This run uses the ASAP7 PDK with modified .lib files. The gates' delay, capacitance and power values were changed, so the results differ from those of the original ASAP7. The other PDK files (.lef, .gds, wire RC) are unchanged.

### src/rtl/flag_frame_tx_if.sv
// Byte-stream handshake and serial line bundle for the flag-delimited frame transmitter.
// The master side is the upstream framing logic (and whoever observes the line).
// The slave side is the transmitter itself.
interface flag_frame_tx_if;
  logic [7:0] data_in;
  logic       data_valid;
  logic       data_last;
  logic       data_ready;
  logic       out;
  logic       out_valid;
  logic       busy;
  logic       frame_done;

  modport master (
    output data_in, data_valid, data_last,
    input  data_ready, out, out_valid, busy, frame_done
  );

  modport slave (
    input  data_in, data_valid, data_last,
    output data_ready, out, out_valid, busy, frame_done
  );
endinterface

### src/rtl/flag_frame_tx.sv
// Serial frame transmitter.
// Each frame is wrapped between two 0111_1110 flags, and a 0 is stuffed after
// every run of five payload 1s so the flag pattern never appears inside a frame.
// The block is a Moore machine: every output is decoded from registered state.
// The bit counter normally advances when a bit leaves the DATA state. When that
// bit is stuffed, the counter holds through the stuff cycle instead. This lets a
// STUFF cycle with cnt_r == 7 be recognised as the stuff that follows bit 7.
module flag_frame_tx (
  input  logic               clk,
  input  logic               rst,
  flag_frame_tx_if.slave     bus
);

  localparam logic [7:0] FLAG      = 8'b0111_1110;
  localparam logic [2:0] RUN_LIMIT = 3'd5;

  localparam logic [2:0] S_IDLE       = 3'd0;
  localparam logic [2:0] S_FLAG_OPEN  = 3'd1;
  localparam logic [2:0] S_DATA       = 3'd2;
  localparam logic [2:0] S_STUFF      = 3'd3;
  localparam logic [2:0] S_FLAG_CLOSE = 3'd4;

  logic [2:0] state_r;
  logic [2:0] cnt_r;
  logic [2:0] ones_r;
  logic [7:0] shreg_r;
  logic       last_r;

  logic       out_s;
  logic       out_valid_s;
  logic       stuff_s;
  logic       load_pt_s;
  logic       ready_s;
  logic       take_s;
  logic       done_s;

  // Decode line bit, stuff request, load point and frame end from registered state.
  always_comb begin
    out_s       = 1'b1;
    out_valid_s = 1'b0;
    stuff_s     = 1'b0;
    load_pt_s   = 1'b0;
    done_s      = 1'b0;
    case (state_r)
      S_IDLE: begin
        out_s       = 1'b1;
        out_valid_s = 1'b0;
      end
      S_FLAG_OPEN: begin
        out_s       = FLAG[3'd7 - cnt_r];
        out_valid_s = 1'b1;
        load_pt_s   = (cnt_r == 3'd7);
      end
      S_DATA: begin
        out_s       = shreg_r[7];
        out_valid_s = 1'b1;
        stuff_s     = shreg_r[7] && (ones_r == (RUN_LIMIT - 3'd1));
        load_pt_s   = (cnt_r == 3'd7) && !stuff_s;
      end
      S_STUFF: begin
        out_s       = 1'b0;
        out_valid_s = 1'b1;
        load_pt_s   = (cnt_r == 3'd7);
      end
      S_FLAG_CLOSE: begin
        out_s       = FLAG[3'd7 - cnt_r];
        out_valid_s = 1'b1;
        done_s      = (cnt_r == 3'd7);
      end
      default: begin
        out_s       = 1'b1;
        out_valid_s = 1'b0;
      end
    endcase
    ready_s = load_pt_s && !last_r;
    take_s  = ready_s && bus.data_valid;
  end

  // Advance the FSM: frame start, bit shifting, run counting, stuffing and byte handover.
  always_ff @(posedge clk) begin
    if (rst) begin
      state_r <= S_IDLE;
      cnt_r   <= 3'd0;
      ones_r  <= 3'd0;
      shreg_r <= 8'd0;
      last_r  <= 1'b0;
    end else begin
      case (state_r)
        S_IDLE: begin
          if (bus.data_valid) begin
            state_r <= S_FLAG_OPEN;
            cnt_r   <= 3'd0;
            ones_r  <= 3'd0;
            last_r  <= 1'b0;
          end else begin
            cnt_r   <= 3'd0;
            ones_r  <= 3'd0;
          end
        end
        S_FLAG_OPEN: begin
          ones_r <= 3'd0;
          if (load_pt_s) begin
            cnt_r <= 3'd0;
            if (take_s) begin
              shreg_r <= bus.data_in;
              last_r  <= bus.data_last;
              state_r <= S_DATA;
            end else begin
              state_r <= S_FLAG_CLOSE;
            end
          end else begin
            cnt_r <= cnt_r + 3'd1;
          end
        end
        S_DATA: begin
          shreg_r <= {shreg_r[6:0], 1'b0};
          if (shreg_r[7]) begin
            ones_r <= ones_r + 3'd1;
          end else begin
            ones_r <= 3'd0;
          end
          if (stuff_s) begin
            state_r <= S_STUFF;
          end else if (load_pt_s) begin
            cnt_r <= 3'd0;
            if (take_s) begin
              shreg_r <= bus.data_in;
              last_r  <= bus.data_last;
              state_r <= S_DATA;
            end else begin
              ones_r  <= 3'd0;
              state_r <= S_FLAG_CLOSE;
            end
          end else begin
            cnt_r <= cnt_r + 3'd1;
          end
        end
        S_STUFF: begin
          ones_r <= 3'd0;
          if (load_pt_s) begin
            cnt_r <= 3'd0;
            if (take_s) begin
              shreg_r <= bus.data_in;
              last_r  <= bus.data_last;
              state_r <= S_DATA;
            end else begin
              state_r <= S_FLAG_CLOSE;
            end
          end else begin
            cnt_r   <= cnt_r + 3'd1;
            state_r <= S_DATA;
          end
        end
        S_FLAG_CLOSE: begin
          ones_r <= 3'd0;
          if (cnt_r == 3'd7) begin
            cnt_r   <= 3'd0;
            state_r <= S_IDLE;
          end else begin
            cnt_r <= cnt_r + 3'd1;
          end
        end
        default: begin
          state_r <= S_IDLE;
          cnt_r   <= 3'd0;
          ones_r  <= 3'd0;
          last_r  <= 1'b0;
        end
      endcase
    end
  end

  assign bus.out        = out_s;
  assign bus.out_valid  = out_valid_s;
  assign bus.data_ready = ready_s;
  assign bus.busy       = (state_r != S_IDLE);
  assign bus.frame_done = done_s;

endmodule

### src/flat_wrapper.sv
// flat-port wrapper written by rule: the top's interface ports become plain ports
module flag_frame_tx_flat 
  (clk, rst, bus_data_in, bus_data_valid, bus_data_last, bus_data_ready, bus_out, bus_out_valid, bus_busy, bus_frame_done);
  flag_frame_tx_if bus_i ();
  input  logic clk;
  input  logic rst;
  input wire logic [$bits(bus_i.data_in)-1:0] bus_data_in;
  input wire logic [$bits(bus_i.data_valid)-1:0] bus_data_valid;
  input wire logic [$bits(bus_i.data_last)-1:0] bus_data_last;
  output wire logic [$bits(bus_i.data_ready)-1:0] bus_data_ready;
  output wire logic [$bits(bus_i.out)-1:0] bus_out;
  output wire logic [$bits(bus_i.out_valid)-1:0] bus_out_valid;
  output wire logic [$bits(bus_i.busy)-1:0] bus_busy;
  output wire logic [$bits(bus_i.frame_done)-1:0] bus_frame_done;
  assign bus_i.data_in = bus_data_in;
  assign bus_i.data_valid = bus_data_valid;
  assign bus_i.data_last = bus_data_last;
  assign bus_data_ready = bus_i.data_ready;
  assign bus_out = bus_i.out;
  assign bus_out_valid = bus_i.out_valid;
  assign bus_busy = bus_i.busy;
  assign bus_frame_done = bus_i.frame_done;
  flag_frame_tx u_core (.clk(clk), .rst(rst), .bus(bus_i));
endmodule
### config.mk
export PLATFORM = asap7
export DESIGN_NAME = flag_frame_tx_flat
export DESIGN_NICKNAME = d
export VERILOG_FILES = /design/src/rtl/flag_frame_tx_if.sv /design/src/rtl/flag_frame_tx.sv /design/src/flat_wrapper.sv
export SDC_FILE = /design/constraint.sdc
export NUM_CORES = 1
export LEC_CHECK = 0
export CAP_MARGIN = 40
export CORE_ASPECT_RATIO = 0.75
export CORE_MARGIN = 0.75
export CORE_UTILIZATION = 40
export CORNER = TC
export DETAILED_ROUTE_END_ITERATION = 12
export DONT_BUFFER_PORTS = 1
export GPL_TIMING_DRIVEN = 0
export PLACE_DENSITY = 0.53
export SYNTH_ARGS = -nofsm -noshare
export SYNTH_HDL_FRONTEND = slang
export SYNTH_SLANG_ARGS = --single-unit
export TC_NLDM_LIB_FILES = /design/modified/asap7sc7p5t_AO_RVT_TT_nldm_211120.lib /design/modified/asap7sc7p5t_INVBUF_RVT_TT_nldm_220122.lib /design/modified/asap7sc7p5t_OA_RVT_TT_nldm_211120.lib /design/modified/asap7sc7p5t_SIMPLE_RVT_TT_nldm_211120.lib /design/modified/asap7sc7p5t_SEQ_RVT_TT_nldm_220123.lib
export TNS_END_PERCENT = 1
### constraint.sdc
# times in ps, capacitances in fF
create_clock -name clk -period 360 [get_ports clk]
set_clock_uncertainty 20 [all_clocks]
set_input_delay 0 -clock clk [delete_from_list [all_inputs] [get_ports clk]]
set_output_delay 0 -clock clk [all_outputs]
set_load 1 [all_outputs]
### asap7_excerpts/config.mk
# Some lines of asap7/config.mk
# A value set with ?= is a default, which the design's own settings replace.
export DONT_USE_CELLS          = *x1p*_ASAP7* *xp*_ASAP7*
export DONT_USE_CELLS          += SDF* ICG*
export PLACE_DENSITY ?= 0.60
export MIN_ROUTING_LAYER       ?= M2
export MIN_CLK_ROUTING_LAYER   ?= M4
export MAX_ROUTING_LAYER       ?= M7
### asap7_excerpts/tech.lef
# Some lines of asap7/lef/asap7_tech_1x_201209.lef
LAYER M1
  TYPE ROUTING ;
  DIRECTION VERTICAL ;
  PITCH 0.036 ;
  WIDTH 0.018 ;
END M1
LAYER M2
  TYPE ROUTING ;
  DIRECTION HORIZONTAL ;
  WIDTH 0.018 ;
  PITCH 0.045 0.036 ;
END M2
LAYER M3
  TYPE ROUTING ;
  DIRECTION VERTICAL ;
  PITCH 0.036 ;
  WIDTH 0.018 ;
END M3
LAYER M4
  TYPE ROUTING ;
  DIRECTION HORIZONTAL ;
  PITCH 0.048 ;
  WIDTH 0.024 ;
END M4
LAYER M5
  TYPE ROUTING ;
  DIRECTION VERTICAL ;
  PITCH 0.048 ;
  WIDTH 0.024 ;
END M5
LAYER M6
  TYPE ROUTING ;
  DIRECTION HORIZONTAL ;
  PITCH 0.064 ;
  WIDTH 0.032 ;
END M6
LAYER M7
  TYPE ROUTING ;
  DIRECTION VERTICAL ;
  PITCH 0.064 ;
  WIDTH 0.032 ;
  TYPE ROUTING ;
  DIRECTION VERTICAL ;
END M7
# Some lines of asap7/lef/asap7sc7p5t_28_R_1x_220121a.lef
SITE asap7sc7p5t
  CLASS CORE ;
  SIZE 0.054 BY 0.270 ;
END asap7sc7p5t
### asap7_excerpts/setRC.tcl
# Some lines of asap7/setRC.tcl
# Resistance in kohm and capacitance in fF, per um of wire. Final timing uses extracted values instead.
set_layer_rc -layer M2 -resistance 4.62311E-02 -capacitance 1.84542E-01
set_layer_rc -layer M3 -resistance 3.63251E-02 -capacitance 1.53955E-01
set_layer_rc -layer M4 -resistance 2.03083E-02 -capacitance 1.89434E-01
set_layer_rc -layer M5 -resistance 1.93005E-02 -capacitance 1.71593E-01
set_layer_rc -layer M6 -resistance 1.18619E-02 -capacitance 1.76146E-01
set_layer_rc -layer M7 -resistance 1.25311E-02 -capacitance 1.47030E-01
set_wire_rc -signal -resistance 3.23151E-02 -capacitance 1.73323E-01
set_wire_rc -clock -resistance 5.13971E-02 -capacitance 1.44549E-01
### asap7_excerpts/modified/cells.lib
/* modified .lib: these are not the original PDK's values */
/* Excerpt of the modified library that the flow read. Cells: for some kinds of gate, the type with
   the most total area after synthesis of the first run. Some cells of the worst setup path after
   layout of the first run are included. Some of that path's arcs have their delay table, with only
   the index points near the path's slews and loads. Of an arc's conditions, only those that set its
   delay on the path are kept. Further tables are examples, with their first few index points only.
   All files have the units and conditions of the first. Everything else is left out. */
/* /design/modified/asap7sc7p5t_AO_RVT_TT_nldm_211120.lib (modified) */
library (asap7sc7p5t_AO_RVT_TT_nldm_211120) {
  delay_model : table_lookup;
  capacitive_load_unit (1,ff);
  leakage_power_unit : "1pW";
  time_unit : "1ps";
  voltage_unit : "1V";
  nom_voltage : 0.7;
  lu_table_template (delay_template_7x7_x1) {
    variable_1 : input_net_transition;
    variable_2 : total_output_net_capacitance;
  }
  power_lut_template (power_template_7x7_x1) {
    variable_1 : input_transition_time;
    variable_2 : total_output_net_capacitance;
  }
  cell (AO32x2_ASAP7_75t_R) {
    area : 0.13122;
    pin (Y) {
      direction : output;
      function : "(A1 * A2 * A3) + (B1 * B2)";
      timing () {
        related_pin : "A3";
        timing_sense : positive_unate;
        timing_type : combinational;
        when : "(A1 * A2 * !B1 * !B2)";
        cell_rise (delay_template_7x7_x1) {
          index_1 ("10, 20");
          index_2 ("1.44, 2.88");
          values ( \
            "18.1029, 20.6818", \
            "19.2165, 21.7974" \
          );
        }
      }
    }
    pin (A1) {
      direction : input;
      capacitance : 0.564323;
    }
    pin (A2) {
      direction : input;
      capacitance : 0.462488;
    }
    pin (A3) {
      direction : input;
      capacitance : 0.515034;
    }
    pin (B1) {
      direction : input;
      capacitance : 0.493355;
    }
    pin (B2) {
      direction : input;
      capacitance : 0.445492;
    }
  }
  cell (AOI211x1_ASAP7_75t_R) {
    area : 0.17496;
    pin (Y) {
      direction : output;
      function : "(!A1 * !B * !C) + (!A2 * !B * !C)";
      timing () {
        related_pin : "C";
        timing_sense : negative_unate;
        timing_type : combinational;
        when : "(!A1 * A2 * !B)";
        cell_rise (delay_template_7x7_x1) {
          index_1 ("20, 40");
          index_2 ("5.76, 11.52");
          values ( \
            "28.4276, 49.108", \
            "32.3132, 52.8546" \
          );
        }
      }
    }
    pin (A1) {
      direction : input;
      capacitance : 0.911701;
    }
    pin (A2) {
      direction : input;
      capacitance : 1.00461;
    }
    pin (B) {
      direction : input;
      capacitance : 0.977546;
    }
    pin (C) {
      direction : input;
      capacitance : 1.07025;
    }
  }
  cell (AOI221x1_ASAP7_75t_R) {
    area : 0.20412;
    leakage_power () {
      value : 268.848;
    }
    pin (Y) {
      direction : output;
      function : "(!A1 * !B1 * !C) + (!A1 * !B2 * !C) + (!A2 * !B1 * !C) + (!A2 * !B2 * !C)";
      internal_power () {
        related_pin : "C";
        when : "(!A1 * !A2 * !B1 * !B2)";
        rise_power (power_template_7x7_x1) {
          index_1 ("5, 10, 20");
          index_2 ("0.72, 1.44");
          values ( \
            "0.292071, 0.296433", \
            "0.285747, 0.287914", \
            "0.28082, 0.28419" \
          );
        }
      }
    }
    pin (A1) {
      direction : input;
      capacitance : 0.979327;
    }
    pin (A2) {
      direction : input;
      capacitance : 0.927363;
    }
    pin (B1) {
      direction : input;
      capacitance : 0.978976;
    }
    pin (B2) {
      direction : input;
      capacitance : 0.933627;
    }
    pin (C) {
      direction : input;
      capacitance : 0.964872;
    }
  }
}
/* /design/modified/asap7sc7p5t_INVBUF_RVT_TT_nldm_220122.lib (modified) */
library (asap7sc7p5t_INVBUF_RVT_TT_nldm_211120) {
  lu_table_template (delay_template_7x7_x1) {
    variable_1 : input_net_transition;
    variable_2 : total_output_net_capacitance;
  }
  power_lut_template (power_template_7x7_x1) {
    variable_1 : input_transition_time;
    variable_2 : total_output_net_capacitance;
  }
  cell (BUFx2_ASAP7_75t_R) {
    area : 0.0729;
    leakage_power () {
      value : 327.422;
    }
    pin (Y) {
      direction : output;
      function : "A";
    }
    pin (A) {
      direction : input;
      capacitance : 0.59305;
    }
  }
  cell (BUFx6f_ASAP7_75t_R) {
    area : 0.1458;
    pin (Y) {
      direction : output;
      function : "A";
      timing () {
        related_pin : "A";
        timing_sense : positive_unate;
        timing_type : combinational;
        cell_fall (delay_template_7x7_x1) {
          index_1 ("20, 40");
          index_2 ("2.88, 5.76, 11.52");
          values ( \
            "24.8747, 27.4703, 31.8786", \
            "31.9102, 34.6347, 39.1962" \
          );
        }
      }
    }
    pin (A) {
      direction : input;
      capacitance : 1.33519;
    }
  }
  cell (INVx1_ASAP7_75t_R) {
    area : 0.04374;
    leakage_power () {
      value : 71.1107;
    }
    pin (Y) {
      direction : output;
      function : "!A";
      timing () {
        related_pin : "A";
        timing_sense : negative_unate;
        timing_type : combinational;
        cell_rise (delay_template_7x7_x1) {
          index_1 ("5, 10, 20");
          index_2 ("0.72, 1.44, 2.88");
          values ( \
            "4.21336, 6.00316, 9.50105", \
            "5.30661, 7.0857, 10.5609", \
            "7.07185, 9.31385, 12.9104" \
          );
        }
      }
      internal_power () {
        related_pin : "A";
        rise_power (power_template_7x7_x1) {
          index_1 ("5, 10, 20");
          index_2 ("0.72, 1.44, 2.88");
          values ( \
            "0.190874, 0.195868, 0.199242", \
            "0.182492, 0.187204, 0.188646", \
            "0.179553, 0.182531, 0.188452" \
          );
        }
      }
    }
    pin (A) {
      direction : input;
      capacitance : 0.539337;
    }
  }
}
/* /design/modified/asap7sc7p5t_OA_RVT_TT_nldm_211120.lib (modified) */
library (asap7sc7p5t_OA_RVT_TT_nldm_211120) {
  lu_table_template (delay_template_7x7_x1) {
    variable_1 : input_net_transition;
    variable_2 : total_output_net_capacitance;
  }
  cell (OA211x2_ASAP7_75t_R) {
    area : 0.11664;
    leakage_power () {
      value : 239.253;
    }
    pin (Y) {
      direction : output;
      function : "(A1 * B * C) + (A2 * B * C)";
      timing () {
        related_pin : "A1";
        timing_sense : positive_unate;
        timing_type : combinational;
        cell_rise (delay_template_7x7_x1) {
          index_1 ("5, 10");
          index_2 ("1.44, 2.88, 5.76");
          values ( \
            "21.3603, 24.7597, 30.4354", \
            "22.5044, 25.9081, 31.577" \
          );
        }
      }
    }
    pin (A1) {
      direction : input;
      capacitance : 0.644281;
    }
    pin (A2) {
      direction : input;
      capacitance : 0.682319;
    }
    pin (B) {
      direction : input;
      capacitance : 0.519832;
    }
    pin (C) {
      direction : input;
      capacitance : 0.533879;
    }
  }
}
/* /design/modified/asap7sc7p5t_SIMPLE_RVT_TT_nldm_211120.lib (modified) */
library (asap7sc7p5t_SIMPLE_RVT_TT_nldm_211120) {
  lu_table_template (delay_template_7x7_x1) {
    variable_1 : input_net_transition;
    variable_2 : total_output_net_capacitance;
  }
  cell (AND2x2_ASAP7_75t_R) {
    area : 0.08748;
    leakage_power () {
      value : 310.057;
    }
    pin (Y) {
      direction : output;
      function : "(A * B)";
      timing () {
        related_pin : "A";
        timing_sense : positive_unate;
        timing_type : combinational;
        cell_rise (delay_template_7x7_x1) {
          index_1 ("5, 10");
          index_2 ("1.44, 2.88, 5.76");
          values ( \
            "15.1086, 17.8946, 22.7351", \
            "16.0504, 18.828, 23.6871" \
          );
        }
      }
    }
    pin (A) {
      direction : input;
      capacitance : 0.579991;
    }
    pin (B) {
      direction : input;
      capacitance : 0.631586;
    }
  }
  cell (MAJx3_ASAP7_75t_R) {
    area : 0.1458;
    leakage_power () {
      value : 537.728;
    }
    pin (Y) {
      direction : output;
      function : "(A * B) + (A * C) + (B * C)";
      timing () {
        related_pin : "A";
        timing_sense : positive_unate;
        timing_type : combinational;
        cell_rise (delay_template_7x7_x1) {
          index_1 ("5, 10");
          index_2 ("1.44, 2.88, 5.76");
          values ( \
            "17.8484, 20.1304, 23.8802", \
            "18.9419, 21.2212, 24.968" \
          );
        }
      }
    }
    pin (A) {
      direction : input;
      capacitance : 0.549257;
    }
    pin (B) {
      direction : input;
      capacitance : 1.03851;
    }
    pin (C) {
      direction : input;
      capacitance : 0.881849;
    }
  }
  cell (NAND2x1_ASAP7_75t_R) {
    area : 0.08748;
    leakage_power () {
      value : 148.714;
    }
    pin (Y) {
      direction : output;
      function : "(!A) + (!B)";
      timing () {
        related_pin : "A";
        timing_sense : negative_unate;
        timing_type : combinational;
        cell_rise (delay_template_7x7_x1) {
          index_1 ("5, 10, 20");
          index_2 ("0.72, 1.44");
          values ( \
            "10.0658, 12.9411", \
            "11.7297, 14.6994", \
            "15.2782, 18.1919" \
          );
        }
      }
    }
    pin (A) {
      direction : input;
      capacitance : 1.22783;
    }
    pin (B) {
      direction : input;
      capacitance : 1.22801;
    }
  }
  cell (NOR2x1_ASAP7_75t_R) {
    area : 0.08748;
    leakage_power () {
      value : 121.453;
    }
    pin (Y) {
      direction : output;
      function : "(!A * !B)";
      timing () {
        related_pin : "A";
        timing_sense : negative_unate;
        timing_type : combinational;
        cell_rise (delay_template_7x7_x1) {
          index_1 ("5, 10, 20");
          index_2 ("0.72, 1.44, 2.88");
          values ( \
            "6.17244, 8.03836, 11.7142", \
            "7.17242, 9.05307, 12.7481", \
            "8.76012, 10.8528, 14.5676" \
          );
        }
      }
    }
    pin (A) {
      direction : input;
      capacitance : 1.0314;
    }
    pin (B) {
      direction : input;
      capacitance : 1.0477;
    }
  }
  cell (OR3x1_ASAP7_75t_R) {
    area : 0.08748;
    leakage_power () {
      value : 199.549;
    }
    pin (Y) {
      direction : output;
      function : "(A) + (B) + (C)";
      timing () {
        related_pin : "B";
        timing_sense : positive_unate;
        timing_type : combinational;
        cell_rise (delay_template_7x7_x1) {
          index_1 ("40, 80, 160");
          index_2 ("0.72, 1.44, 2.88");
          values ( \
            "24.1127, 27.4207, 33.6837", \
            "29.9947, 33.3304, 39.5745", \
            "37.4706, 41.0297, 47.3063" \
          );
        }
      }
    }
    pin (A) {
      direction : input;
      capacitance : 0.579679;
    }
    pin (B) {
      direction : input;
      capacitance : 0.542001;
    }
    pin (C) {
      direction : input;
      capacitance : 0.542281;
    }
  }
  cell (OR3x2_ASAP7_75t_R) {
    area : 0.10206;
    pin (Y) {
      direction : output;
      function : "(A) + (B) + (C)";
      timing () {
        related_pin : "C";
        timing_sense : positive_unate;
        timing_type : combinational;
        cell_fall (delay_template_7x7_x1) {
          index_1 ("10, 20, 40, 80");
          index_2 ("1.44, 2.88, 5.76, 11.52");
          values ( \
            "38.3469, 42.7418, 49.7334, 61.4666", \
            "40.4832, 44.8896, 51.9166, 63.6393", \
            "44.6062, 49.0033, 56.0136, 67.6742", \
            "51.0445, 55.5611, 62.7976, 74.7153" \
          );
        }
      }
    }
    pin (A) {
      direction : input;
      capacitance : 0.579631;
    }
    pin (B) {
      direction : input;
      capacitance : 0.54009;
    }
    pin (C) {
      direction : input;
      capacitance : 0.568861;
    }
  }
  cell (XOR2x2_ASAP7_75t_R) {
    area : 0.16038;
    leakage_power () {
      value : 373.3;
    }
    pin (Y) {
      direction : output;
      function : "(A * !B) + (!A * B)";
      timing () {
        related_pin : "A";
        timing_sense : positive_unate;
        timing_type : combinational;
        when : "!B";
        cell_rise (delay_template_7x7_x1) {
          index_1 ("5, 10");
          index_2 ("1.44, 2.88, 5.76");
          values ( \
            "18.3659, 21.4806, 26.8188", \
            "19.3276, 22.4403, 27.7784" \
          );
        }
      }
    }
    pin (A) {
      direction : input;
      capacitance : 0.865587;
    }
    pin (B) {
      direction : input;
      capacitance : 0.913709;
    }
  }
}
/* /design/modified/asap7sc7p5t_SEQ_RVT_TT_nldm_220123.lib (modified) */
library (asap7sc7p5t_SEQ_RVT_TT_nldm_220123) {
  lu_table_template (delay_template_7x7) {
    variable_1 : input_net_transition;
    variable_2 : total_output_net_capacitance;
  }
  power_lut_template (passive_power_template_7x1) {
    variable_1 : input_transition_time;
  }
  cell (DFFHQNx1_ASAP7_75t_R) {
    area : 0.2916;
    leakage_power () {
      value : 344.606;
    }
    pin (QN) {
      direction : output;
      function : "IQN";
      timing () {
        related_pin : "CLK";
        timing_sense : non_unate;
        timing_type : rising_edge;
        cell_fall (delay_template_7x7) {
          index_1 ("10, 20, 40");
          index_2 ("1.44, 2.88");
          values ( \
            "42.4169, 49.1533", \
            "45.0679, 51.803", \
            "49.6278, 56.3615" \
          );
        }
      }
    }
    pin (CLK) {
      direction : input;
      capacitance : 0.408273;
      internal_power () {
        when : "(!D * !QN)";
        fall_power (passive_power_template_7x1) {
          index_1 ("5, 10, 20");
          values ( \
            "0.958308, 0.952576, 0.942725" \
          );
        }
      }
    }
    pin (D) {
      direction : input;
      capacitance : 0.480587;
    }
    ff (IQN,IQNN) {
      clocked_on : "CLK";
      next_state : "!D";
    }
  }
}
# results with the modified .lib
After elaboration in Yosys (flattened, before gate mapping). Memory sizes are Yosys's and may differ from the RTL's. Cells that the tools add are included.

Add/sub/neg operators: 3. Magnitude comparators: 1. Equal/unequal tests: 11. Muxes and demuxes: 32. Bitwise operators: 2. Reduce and logical (&&, ||, !) cells: 16.

Operator list (number): 8-bit two-way mux (5); 3-bit two-way mux (13); 8-bit case mux with 2 select lines (1); 3-bit case mux with 5 select lines (1); 3-bit == test (second input constant) (3); 3-bit case mux with 3 select lines (1); 1-bit two-way mux (8); 3-bit by 1-bit adder with 3-bit output (second input constant) (2); 3-bit by 2-bit == test with 1-bit output (second input constant) (2); 2-bit by 1-bit != test with 1-bit output (second input constant) (3); 3-bit AND reduction (2); 2-bit OR reduction (3); 1-bit logical AND (4); 3-bit by 4-bit less-than comparator with 1-bit output (second input constant) (1); 2-bit != test (second input constant) (2); 1-bit case mux with 4 select lines (1); 4-bit OR reduction (1); 3-bit by 1-bit == test with 1-bit output (second input constant) (1); 3-bit logical NOT (1); 1-bit case mux with 3 select lines (1); 3-bit nonzero test (1); 3-bit subtractor (first input constant) (1); 1-bit logical NOT (2); 1-bit inverter (2); other kinds (3) (3).

Register bits after elaboration: 18. ROM bits: 8. Input port bits: 12. Output and inout port bits: 5. Word-level logic and storage cells: 71. Memories: 1.

Memories: (name not given) (words 8, bits a word 1, rd ports 1, clocked after memory_dff 0, wr ports 0, RTL line flag_frame_tx.sv:66) `out_s = FLAG[3'd7 - cnt_r];`.

Depth between registers and ports, before layout. Gate-level depths: netlist of the first run.

Depth after elaboration: 11. Gate-level depth with buffers: 6. Mapped depth without buffers: 5.

Worst setup path before layout of the first run. No wires, ideal clock.

Path kind: flip-flop to flip-flop. Start: reg u_core.cnt_r[0]. End: reg u_core.shreg_r[7]. Library setup time: 12.4 ps. Arrival time: 225.0 ps. Data required time: 327.6 ps. Slack: 102.6 ps. Cell stages (with the launch flop): 7. Path buffers: 1. Period minus slack after synthesis: 257.4 ps. Path through: DFFHQNx1 BUFx6f OR3x1 OR3x2 AOI211x1 OR3x1 AO32x2.

Longest elaborated chain between the ends: 9. Elaborated cells on any way between the ends: 12. Classes of those cells: 3 x eq/ne; 5 x mux; 4 x reduce/logical.

Ends and longest elaborated chain: from (decl) (RTL line flag_frame_tx.sv:24) `logic [2:0] cnt_r;`; from (signal assigned) (RTL line flag_frame_tx.sv:112) `cnt_r <= cnt_r + 3'd1;`; from (signal assigned) (RTL line flag_frame_tx.sv:135) `cnt_r <= cnt_r + 3'd1;`; from (signal assigned) (RTL line flag_frame_tx.sv:150) `cnt_r <= cnt_r + 3'd1;`; 3-bit == test (*) (RTL line flag_frame_tx.sv:52, flag_frame_tx.sv:58, flag_frame_tx.sv:63); 1-bit logical AND (RTL line flag_frame_tx.sv:58) `load_pt_s = (cnt_r == 3'd7) && !stuff_s;`; 1-bit case mux with 2 select lines (*) (RTL line flag_frame_tx.sv:44) `case (state_r)`; 1-bit logical AND (RTL line flag_frame_tx.sv:75) `ready_s = load_pt_s && !last_r;`; 1-bit logical AND (RTL line flag_frame_tx.sv:76) `take_s = ready_s && bus.data_valid;`; 8-bit two-way mux (RTL line flag_frame_tx.sv:126) `if (take_s) begin`; 8-bit two-way mux (RTL line flag_frame_tx.sv:124) `end else if (load_pt_s) begin`; 8-bit two-way mux (RTL line flag_frame_tx.sv:122) `if (stuff_s) begin`; 8-bit case mux with 2 select lines (RTL line flag_frame_tx.sv:88) `case (state_r)`; to (signal assigned) (RTL line flag_frame_tx.sv:105) `shreg_r <= bus.data_in;`; to (signal assigned) (RTL line flag_frame_tx.sv:127) `shreg_r <= bus.data_in;`; to (signal assigned) (RTL line flag_frame_tx.sv:143) `shreg_r <= bus.data_in;`; to (decl) (RTL line flag_frame_tx.sv:26) `logic [7:0] shreg_r;`.

Mark *: on every way between the ends. The rest lies on a longest branch, timed or not. A chain may end at the register's enable or synchronous reset.

Worst setup path after layout of the first run. Ends and elaborated chain as after synthesis.

Use of the excerpt's cells after synthesis of the first run.
Instances and area: DFFHQNx1 (number 18, total area 5.249 um^2); AOI221x1 (number 7, total area 1.429 um^2); INVx1 (number 21, total area 0.919 um^2); AND2x2 (number 9, total area 0.787 um^2); OR3x1 (number 7, total area 0.612 um^2); NAND2x1 (number 6, total area 0.525 um^2); AOI211x1 (number 2, total area 0.350 um^2); NOR2x1 (number 4, total area 0.350 um^2); OA211x2 (number 3, total area 0.350 um^2); XOR2x2 (number 2, total area 0.321 um^2); BUFx2 (number 3, total area 0.219 um^2); BUFx6f (number 1, total area 0.146 um^2); MAJx3 (number 1, total area 0.146 um^2); AO32x2 (number 1, total area 0.131 um^2); OR3x2 (number 1, total area 0.102 um^2); other types (12) (number 35, total area 3.762 um^2); total (number 121, total area 15.396 um^2).

Worst setup path after layout of the first run, arc by arc. Extracted parasitics: loads include the wires, and delays are computed at the effective capacitance, not at the whole load.

Path kind: flip-flop to flip-flop. Clock arrival at the launching flip-flop: 53.8 ps.

Arc by arc: DFFHQNx1 (arc CLK -> QN, edges rise -> fall, input wire delay 0.0 ps, slew at the input 35.8 ps, fanout 1, load capacitance 1.45 fF, cell delay 48.7 ps, output arrival 102.5 ps); BUFx6f (arc A -> Y, edges fall -> fall, input wire delay 0.1 ps, slew at the input 20.3 ps, fanout 6, load capacitance 5.96 fF, cell delay 27.5 ps, output arrival 130.1 ps); OR3x1 (arc A -> Y, edges fall -> fall, input wire delay 0.5 ps, slew at the input 14.0 ps, fanout 3, load capacitance 3.37 fF, cell delay 41.4 ps, output arrival 172.0 ps); OR3x2 (arc C -> Y, edges fall -> fall, input wire delay 0.2 ps, slew at the input 32.5 ps, fanout 4, load capacitance 4.35 fF, cell delay 50.8 ps, output arrival 223.0 ps); AOI211x1 (arc C -> Y, edges fall -> rise, input wire delay 0.6 ps, slew at the input 27.4 ps, fanout 7, load capacitance 7.10 fF, cell delay 33.7 ps, output arrival 257.3 ps); OR3x1 (arc B -> Y, edges rise -> rise, input wire delay 0.3 ps, slew at the input 64.6 ps, fanout 1, load capacitance 0.57 fF, cell delay 27.0 ps, output arrival 284.6 ps); AO32x2 (arc A3 -> Y, edges rise -> rise, input wire delay 0.0 ps, slew at the input 10.2 ps, fanout 1, load capacitance 0.67 fF, cell delay 16.7 ps, output arrival 301.4 ps); BUFx2 (arc A -> Y, edges rise -> rise, input wire delay 0.0 ps, slew at the input 7.9 ps, fanout 1, load capacitance 0.84 fF, cell delay 19.6 ps, output arrival 321.1 ps); BUFx2 (arc A -> Y, edges rise -> rise, input wire delay 0.1 ps, slew at the input 9.4 ps, fanout 1, load capacitance 0.72 fF, cell delay 20.0 ps, output arrival 341.1 ps).

Arrival time: 341.2 ps. Data required time: 387.7 ps. Slack: 46.5 ps.

# results with the modified .lib
==> summary.txt, run 1 <==
Drt
  – Detail Route Antenna Nets: 0
  – Post-Route WL: 315 um
  – DR WL M3: 153 um
  – Drt first pass iters: 2
  – Routed wl M4: 19 um
  – 1st-iter DRT viols: 25
  – Vias per std cell: 6.16
  – Remaining DRCs: 0
  – WL/cell: 1.46 um
  – Vias: 1331
  – M2 WL: 136 um

STA
  – RSZ-0062 raised after global routing: false
  – Max-slew violation count: 0
  – Fin. Hold Viols: 0
  – Worst slew pin tran: 65.5 ps
  – Fmax: 3190 MHz
  – Relative slew slack: 79.5%
  – TNS Setup: 0 ps
  – Endpoints failing setup: 0
  – Minimum clock period: 313 ps
  – Final Cycle Share: 87.1%

Global route
  – Global-route wire length before repair: 556 um
  – GR Overflow Total: 0
  – GRT Util Overall: 6.99%
  – GR peak layer: M2
  – Largest net degree at the start of global routing: 11
  – GRT M2 Usage: 16.5%
  – M4 usage: 2.39%
  – GRT M3 Usage: 13.9%
  – Number of global-route vias before repair: 1308

Clock tree
  – Clock transition at path regs: 36 ps
  – Worst-Skew Late Latency: 54 ps
  – Root Buffer: BUFx2
  – Clock Tree Buf Depth: 2
  – CTS tree: built
  – Number of H-tree levels: 1
  – Total CTS buffers: 3
  – Clk sinks: 18

Synthesis
  – Syn_area_per_cell: 0.127 um2
  – Area leader, netlist: DFFHQNx1
  – Async SR Flop Fraction: 0%
  – Yosys Warn Count: 1
  – Share of the synthesized area in the top cell type: 34.1%
  – Main flop type after synthesis: DFFHQNx1
  – Netlist cell types: 27
  – Syn Inst Count: 121
  – Register area share after synthesis: 34.1%
  – Mapped cell area: 15.4 um2
  – FF+latch count, synth: 18
  – Top-count cell post-synth: INVx1
  – Net Count, Synth: 133
  – Most frequent cells after synthesis: 21 x INVx1, 18 x DFFHQNx1, 12 x AO21x1
  – Synth top area cells: DFFHQNx1 34%, AOI221x1 9.3%, AO21x1 6.8%, INVx1 6.0%, AND2x2 5.1%

Floorplan
  – Overall die height: 6.87 um
  – Die X: 8.66 um
  – Die ar.: 59.5 um2
  – Core area: 36.6 um2
  – # rows: 19
  – Starting Density: 42.1%
  – I/O Pins: 17

Placement
  – Detail Placement HPWL: 209 um
  – PortBufs: 0
  – Placed cell count: 159
  – Placed Area: 16.5 um2
  – GPL Wtd Cong: 0.522

Critical path
  – RR Startpoint: u_core.cnt_r[0]
  – Worst setup SP type: register
  – Worst setup path startpoint: u_core.cnt_r[0]
  – Critical Path AT: 341 ps
  – Critical R2R Capture: u_core.shreg_r[7]
  – Crit. End Element: register
  – Crit Path Max Fanout: 7
  – R2R Setup Slk: 47 ps
  – Critical path class: reg -> reg
  – Worst reg2reg path depth: 8
  – Worst EP required: 388 ps

Power and ir drop
  – Pwr Density: 7460 nW/um2
  – LEAKAGE: 37.0 nW
  – Worst IR Drop VDD: 2.22 mV

Final layout
  – Ratio of cells with drive above 1 in the final layout: 44.9%
  – Final instance area: 20.7 um2
  – Fillers: 200
  – Synthesis-to-finish area growth: 34.5%
  – N_diodes: 0
  – Layout Cells excl Fill: 216
  – Final net count: 191

Run
  – Maxcap violations: 0

Hold path
  – Hold path endpoint: u_core.cnt_r[0]
  – Worst Hold Class: in -> reg
  – Hold Crit Start: rst
  – Hold Path Depth: 6

Outcome
  – Status: finished, final reports clean
stage by stage:
| stage | power (mW) | util [%] | worst slack [ps] | hold WS (ps) |
|---|---|---|---|---|
| 3_3_place_gp | 0.117 | 45.1 | 89.3 | -16.2 |
| 3_5_place_dp | 0.117 | 45.1 | 89.5 | -15.9 |
| 6_report | 0.154 | 56.6 | 46.5 | 13.0 |
| 4_1_cts | 0.155 | 56.6 | 48.6 | 11.2 |
| 2_1_floorplan | 0.116 | - | 103 | -16.5 |
| 5_1_grt | 0.158 | 56.6 | 38.0 | 12.7 |
cell families (layout without fill, tap and decap cells):
kind of cell | after synthesis | count (layout) | synth area share, %
AND/OR/NAND/NOR | 38 | 38 | 22.8
AO/OA/AOI/OAI | 36 | 36 | 30.7
buffers and inverters | 25 | 82 | 8.33
flip-flops | 18 | 18 | 34.1
XOR/XNOR | 3 | 3 | 3.13
adder cells (fa/ha/maj) | 1 | 1 | 0.947
sequential cells by signal, summed over array words and instances, names as in the netlist:
name and count:
u_core.state_r 3, u_core.last_r 1, u_core.shreg_r 8, u_core.ones_r 3, u_core.cnt_r 3
worst max path at each step:
stage	slack (ps)	cells past startpoint	end
3_5_place_dp	89	6	u_core.shreg_r[7]
6_report	47	8	u_core.shreg_r[7]
2_1_floorplan	103	6	u_core.shreg_r[7]
5_1_grt	38	8	u_core.shreg_r[7]
4_1_cts	49	8	u_core.shreg_r[7]
3_3_place_gp	89	6	u_core.shreg_r[7]
placed cells by master, fill, tap and decap left out, types with 2 or more instances in the layout:
master	count
BUFx2	59
INVx1	21
DFFHQNx1	18
AO21x1	12
AND2x2	9
OR3x1	7
AOI221x1	7
NAND2x1	6
AND4x1	4
AOI21x1	4
AND3x1	4
NOR2x1	4
OA211x2	3
AO32x1	3
AOI211x1	2
XOR2x2	2
OAI21x1	2
layer usage:
metal | vias to the layer above | part of all wire [%]
M1 | 543 | -
M2 | 703 | 43
M5 | 0 | 1.6
M3 | 73 | 49
M6 | 0 | 0
M7 | - | 0
M4 | 12 | 6.0
repair_timing:
| item | 4_1_cts | 5_1_grt |
|---|---|---|
| endpoints found under the hold margin | 18 | 0 |
| setup buffers | 0 | 0 |
| gates resized for setup | 0 | 0 |
| hold buffers | 53 | 0 |
cell type report:
| class | instances | area (um2) | share of cell area (%) |
|---|---|---|---|
| clock buffers | 4 | 0.335 | 1.62 |
| flip-flops and latches | 18 | 5.25 | 25.4 |
| inverters | 21 | 0.919 | 4.44 |
| well taps | 38 | 1.11 | 5.35 |
| repair buffers | 53 | 3.86 | 18.7 |
| multi-input cells | 78 | 8.86 | 42.8 |
| plain buffers | 4 | 0.365 | 1.76 |
power breakdown:
| group | leakage [nW] | internal [mW] | switching [mW] |
|---|---|---|---|
| registers | 5.93 | 0.0991 | 0.000445 |
| logic | 30.2 | 0.0121 | 0.00885 |
| clock network | 0.859 | 0.0165 | 0.0174 |
worst max-delay path, cell delays in order, from the launching register on:
cell      delay [ps]
DFFHQNx1          49
BUFx6f            28
OR3x1             41
OR3x2             51
AOI211x1          34
OR3x1             27
AO32x2            17
BUFx2             20
BUFx2             20
No activity file was read; power rests on OpenSTA's default activity.
==> run 2, diff against run 1 <==
--- a/config.mk
+++ b/config.mk
@@ -13,7 +13,8 @@
 export DETAILED_ROUTE_END_ITERATION = 12
 export DONT_BUFFER_PORTS = 1
 export GPL_TIMING_DRIVEN = 0
-export PLACE_DENSITY = 0.53
+export PLACE_DENSITY = 0.55
+export SLEW_MARGIN = 40
 export SYNTH_ARGS = -nofsm -noshare
 export SYNTH_HDL_FRONTEND = slang
 export SYNTH_SLANG_ARGS = --single-unit
==> constraint.sdc (replaced) <==
# times in ps, capacitances in fF
create_clock -name clk -period 285 [get_ports clk]
set_clock_uncertainty 20 [all_clocks]
set_input_delay 0 -clock clk [delete_from_list [all_inputs] [get_ports clk]]
set_output_delay 0 -clock clk [all_outputs]
set_load 1 [all_outputs]
# results with the modified .lib
==> run 2 against run 1 <==
- critical path depth unchanged
- hold slack got worse by 2.4 ps
- design area about the same
- final cell count unchanged
- largest cell class unchanged
- count of clock-buffer cells in the layout unchanged
- global-route usage shrank 0.22 points
- combinational power rose by 27%
- power increased by 26%
==> summary.txt, run 2 (same netlist as run 1, synthesis figures left out) <==
Final layout
  – Ratio of cells with drive above 1 in the final layout: 44.9%
  – Fillers: 215
  – Max reg flops: 8
  – Most frequent cells in the layout: 58 x BUFx2, 21 x INVx1, 18 x DFFHQNx1, 12 x AO21x1, 9 x AND2x2
  – Reg with most FFs: u_core.shreg_r
  – N_diodes: 0
  – Final instance area: 20.7 um2
  – Final net count: 191
  – Synthesis-to-finish area growth: 34.6%
  – Layout Cells excl Fill: 216
  – Commonest non-fill, non-tap cell in the layout: BUFx2

Critical path
  – Slowest stage cell, crit path: OR3x2
  – Worst setup path startpoint: u_core.state_r[0]
  – Crit. End Element: register
  – Worst path most repeated cell: BUFx2
  – CP Cell Sequence: BUFx2, AND2x2, OR3x2, AOI21x1, AO32x1, BUFx2, AND2x2, BUFx2
  – Worst setup SP type: register
  – Worst EP required: 310 ps
  – Crit Path Max Fanout: 8
  – CP peak stage delay: 47 ps
  – R2R Setup Slk: 18 ps
  – RR Startpoint: u_core.state_r[0]
  – Critical Path AT: 292 ps
  – Critical path class: reg -> reg

Drt
  – Vias: 1272
  – Detail Route Antenna Nets: 0
  – Drt first pass iters: 2
  – Remaining DRCs: 0
  – Vias per std cell: 5.89
  – WL/cell: 1.40 um
  – Post-Route WL: 303 um
  – 1st-iter DRT viols: 14

Clock tree
  – Clk sinks: 18
  – Worst-Skew Late Latency: 54 ps
  – Total CTS buffers: 3
  – Clock transition at path regs: 35 ps
  – Post-CTS sizing: 0
  – CTS tree: built
  – Clock Tree Buf Depth: 2
  – Number of H-tree levels: 1
  – Root Buffer: BUFx2

Global route
  – Global-route wire length before repair: 527 um
  – GR Overflow Total: 0
  – GRT Util Overall: 6.77%
  – Number of global-route vias before repair: 1287
  – Largest net degree at the start of global routing: 11

STA
  – Fmax: 3740 MHz
  – RSZ-0062 raised after global routing: false
  – Minimum clock period: 267 ps
  – Hold WS: 10.6 ps
  – Final Cycle Share: 93.8%
  – Max-slew violation count: 0
  – Fin. Hold Viols: 0
  – TNS Setup: 0 ps
  – Worst slew pin tran: 65.2 ps
  – Endpoints failing setup: 0
  – Relative slew slack: 79.6%

Power and ir drop
  – LEAKAGE: 36.9 nW
  – Net Sw Power: 33.6 uW
  – Flop pwr share: 64.4%
  – Net Sw Frac: 17.2%
  – Clock network fraction of design power: 21.9%
  – Pwr Density: 9420 nW/um2
  – Power Internal: 162 uW
  – Worst IR Drop VDD: 2.87 mV
  – Logic gate share of total power: 13.7%

Floorplan
  – Die ar.: 59.5 um2
  – Die X: 8.66 um
  – I/O Pins: 17
  – Core area: 36.6 um2
  – Overall die height: 6.87 um
  – Starting Density: 42.1%
  – # rows: 19

Outcome
  – Status: finished, final reports clean

Hold path
  – Worst Hold Class: in -> reg
  – Hold Crit Start: rst

Placement
  – Detail Placement HPWL: 202 um
  – Placed Area: 16.5 um2
  – Placed cell count: 159
  – GPL Wtd Cong: 0.500
  – PortBufs: 0

Run
  – Maxcap violations: 0
run 2: cell types whose count changed in the layout (fill, tap and decap cells not counted):
cell,change
BUFx2,-1
BUFx3,+1
run 2: cell type report:
cell class | count | area (um2) | area share [%]
Multi-Input combinational cell | 78 | 8.86 | 42.8
Sequential cell | 18 | 5.25 | 25.3
Timing Repair Buffer | 53 | 3.88 | 18.7
Tap cell | 38 | 1.11 | 5.35
Inverter | 21 | 0.919 | 4.43
Buffer | 4 | 0.365 | 1.76
Clock buffer | 4 | 0.335 | 1.62
run 2: power groups by stage:
stage	registers, mW	clock network (mW)	logic, mW
floorplan	0.131	0	0.0147
global placement	0.131	0	0.0158
detailed placement	0.131	0	0.0158
CTS	0.126	0.0435	0.0266
global route	0.126	0.0461	0.0281
finish	0.126	0.0427	0.0267
run 2: layer usage:
metal / track usage [%] / up-vias / routed length [um]
M1: - / 543 / -
M2: 15.1 / 663 / 133
M3: 13.2 / 54 / 137
M4: 2.73 / 12 / 22
M5: 1.89 / 0 / 10
M6: 0 / 0 / 0
M7: 0 / - / 0
run 2: worst paths after layout:
check,end,cells after the start
setup / recovery,u_core.shreg_r[0],8
hold / removal,u_core.shreg_r[7],6
setup reg to reg,u_core.shreg_r[0],8
hold reg to reg,u_core.cnt_r[2],1
run 2: repair_timing:
action,4_1_cts,5_1_grt
setup buffers,0,1
hold endpoints to repair,18,0
setup endpoints to repair,0,3
hold buffers,52,0
run 2: metrics by stage:
step	utilization [%]	power, mW	worst slack (ps)
finish	56.7	0.195	17.7
detailed placement	45.1	0.147	14.7
CTS	56.4	0.196	7.86
floorplan	-	0.146	27.6
global placement	45.1	0.147	14.6
global route	56.7	0.200	9.46
run 2: worst max-delay path: cells and delay by family (launching register included):
kind	cells	cell delay (ps)
buffers and inverters	3	74
and+or+nand+nor	3	89
DFF	1	43
AOI/OAI and AO/OA	2	31
==> run 3, diff against run 2 <==
==> constraint.sdc (replaced) <==
# times in ps, capacitances in fF
create_clock -name clk -period 285 [get_ports clk]
set_clock_uncertainty 20 [all_clocks]
set_input_delay 0 -clock clk [delete_from_list [all_inputs] [get_ports clk]]
set_output_delay 0 -clock clk [all_outputs]
set_load 10 [all_outputs]
# results with the modified .lib
==> run 3 against run 2 <==
- critical path depth decreased by 3
- sequential power barely moved
- core utilization stayed put
- critical path type is now reg -> out
- register-to-register slack worse by 2 ps
- non-clock buffer count is 1 lower
- clock power hardly changed
- critical endpoint is now bus_data_ready
- hold slack improved by 0.52 ps
- setup slack got worse by 6.9 ps
- routed wire length up 0.33%
- sequential share of layout area is the same
- count of clock-buffer cells in the layout unchanged
==> summary.txt, run 3 (same netlist as run 1, synthesis figures left out) <==
Outcome
  – Status: finished, final reports clean

Clock tree
  – Worst-Skew Late Latency: 53 ps
  – Clock Tree Buf Depth: 2
  – Clock transition at path regs: 34 ps
  – CTS tree: built
  – Clk sinks: 18
  – Total CTS buffers: 3
  – Number of H-tree levels: 1
  – Root Buffer: BUFx2

Critical path
  – Critical Path End: bus_data_ready
  – Worst path depth: 5
  – Critical Path AT: 254 ps
  – RR Startpoint: u_core.state_r[2]
  – Crit Path Max Fanout: 6
  – Worst setup SP type: register
  – Critical path class: reg -> out
  – Worst reg2reg path depth: 4
  – Worst EP required: 265 ps
  – Slowest stage cell, crit path: OR3x2
  – CP peak stage delay: 48 ps
  – Crit. End Element: primary output
  – Worst setup path startpoint: u_core.cnt_r[0]
  – CP Cell Sequence: BUFx6f, OR3x1, OR3x2, AOI21x1, AND2x4
  – Worst path bufs/invs: 1
  – Critical R2R Capture: u_core.state_r[1]
  – Delay-heaviest family, CP: simple AND/OR/NAND/NOR gates
  – R2R Setup Slk: 16 ps

STA
  – Max-slew violation count: 0
  – Fmax: 3650 MHz
  – Worst slew pin tran: 105 ps
  – Relative slew slack: 67.2%
  – Minimum clock period: 274 ps
  – RSZ-0062 raised after global routing: false
  – TNS Setup: 0 ps
  – Fin. Hold Viols: 0
  – Final Cycle Share: 96.2%
  – Final worst setup slack: 10.8 ps
  – Endpoints failing setup: 0

Floorplan
  – I/O Pins: 17
  – Core area: 36.6 um2
  – Starting Density: 42.1%
  – Die X: 8.66 um
  – Overall die height: 6.87 um
  – Die ar.: 59.5 um2
  – # rows: 19

Final layout
  – Area occupied by multi-input gates: 8.92 um2
  – Ratio of cells with drive above 1 in the final layout: 44.6%
  – N_diodes: 0
  – Fillers: 215
  – Reg with most FFs: u_core.shreg_r
  – Most frequent cells in the layout: 56 x BUFx2, 21 x INVx1, 18 x DFFHQNx1, 12 x AO21x1, 8 x AND2x2
  – Synthesis-to-finish area growth: 34.6%
  – Layout Cells excl Fill: 215
  – Max reg flops: 8
  – Commonest non-fill, non-tap cell in the layout: BUFx2
  – Final net count: 190
  – Register area: 5.25 um2

Placement
  – Placed cell count: 159
  – Pre-CTS setup slack: 14.7 ps
  – GPL Wtd Cong: 0.500
  – PortBufs: 0
  – Detail Placement HPWL: 202 um

Global route
  – Global-route wire length before repair: 527 um
  – Largest net degree at the start of global routing: 11
  – GR Overflow Total: 0
  – Number of global-route vias before repair: 1282
  – GRT Util Overall: 6.76%

Drt
  – Post-Route WL: 304 um
  – 1st-iter DRT viols: 9
  – Drt first pass iters: 2
  – DR WL M3: 138 um
  – Vias: 1284
  – Remaining DRCs: 0
  – Detail Route Antenna Nets: 0
  – M2 WL: 136 um
  – WL/cell: 1.41 um
  – Routed wl M4: 20 um
  – Vias per std cell: 5.97

Run
  – Maxcap violations: 0

Power and ir drop
  – Worst IR Drop VDD: 2.87 mV
  – LEAKAGE: 37.0 nW
  – Pwr Density: 9570 nW/um2

Hold path
  – Worst Hold Class: in -> reg
[run 3: cell count changes in the layout (fill, tap and decap cells not counted)]
| cell | change |
|---|---|
| AND2x2 | -1 |
| BUFx2 | -2 |
| AND2x4 | +1 |
| BUFx3 | +1 |
[run 3: power breakdown]
part           internal [mW]  total [mW]  switching [mW]
Clock                 0.0208      0.0425          0.0217
Combinational         0.0155      0.0300          0.0144
Sequential             0.125       0.126        0.000599
Total                  0.161       0.198          0.0367
[run 3: worst reg2reg max path: stages, from the launching register on]
cell and delay [ps]:
DFFHQNx1 62, BUFx2 54, NAND2x1 65, OA211x2 39
AND4x1 23
[run 3: worst min-delay path by stage]
stage	depth (start not counted)	startpoint	slack (ps)	to
4_1_cts	6	rst	9	u_core.shreg_r[7]
5_1_grt	6	rst	10	u_core.shreg_r[7]
6_report	6	rst	11	u_core.shreg_r[7]
3_3_place_gp	2	bus_data_in[5]	-16	u_core.shreg_r[5]
2_1_floorplan	2	bus_data_in[1]	-16	u_core.shreg_r[1]
3_5_place_dp	2	bus_data_in[5]	-16	u_core.shreg_r[5]
[run 3: layout make-up]
class                      count  share of cell area (%)
clock buffer                   4                    1.62
tap                           38                    5.35
timing repair buffer          52                    18.4
sequential                    18                    25.3
multi-input combinational     78                    43.1
buffer                         4                    1.76
inverter                      21                    4.43
[run 3: timing repair]
action / 4_1_cts / 5_1_grt
endpoints found under the setup margin: 1 / 2
resized for setup: 1 / 0
hold buffers: 50 / 0
pin swaps: 1 / 2
endpoints found under the hold margin: 18 / 0
setup buffers: 0 / 2
[run 3: metal layers]
layer	part of all wire (%)	global-route usage, %	vias up
M1	-	-	541
M2	45	15.1	682
M3	45	13.1	49
M4	6.6	2.73	12
M5	3.3	1.89	0
M6	0	0	0
M7	0	0	-
[run 3: stage by stage]
stage	total power [mW]	hold slack (ps)	util, %	instance area, um2
2_1_floorplan	0.149	-16.5	-	15.4
3_3_place_gp	0.151	-16.1	45.1	16.5
3_5_place_dp	0.151	-15.7	45.1	16.5
4_1_cts	0.199	8.86	56.2	20.5
5_1_grt	0.203	10.1	56.7	20.7
6_report	0.198	11.2	56.7	20.7
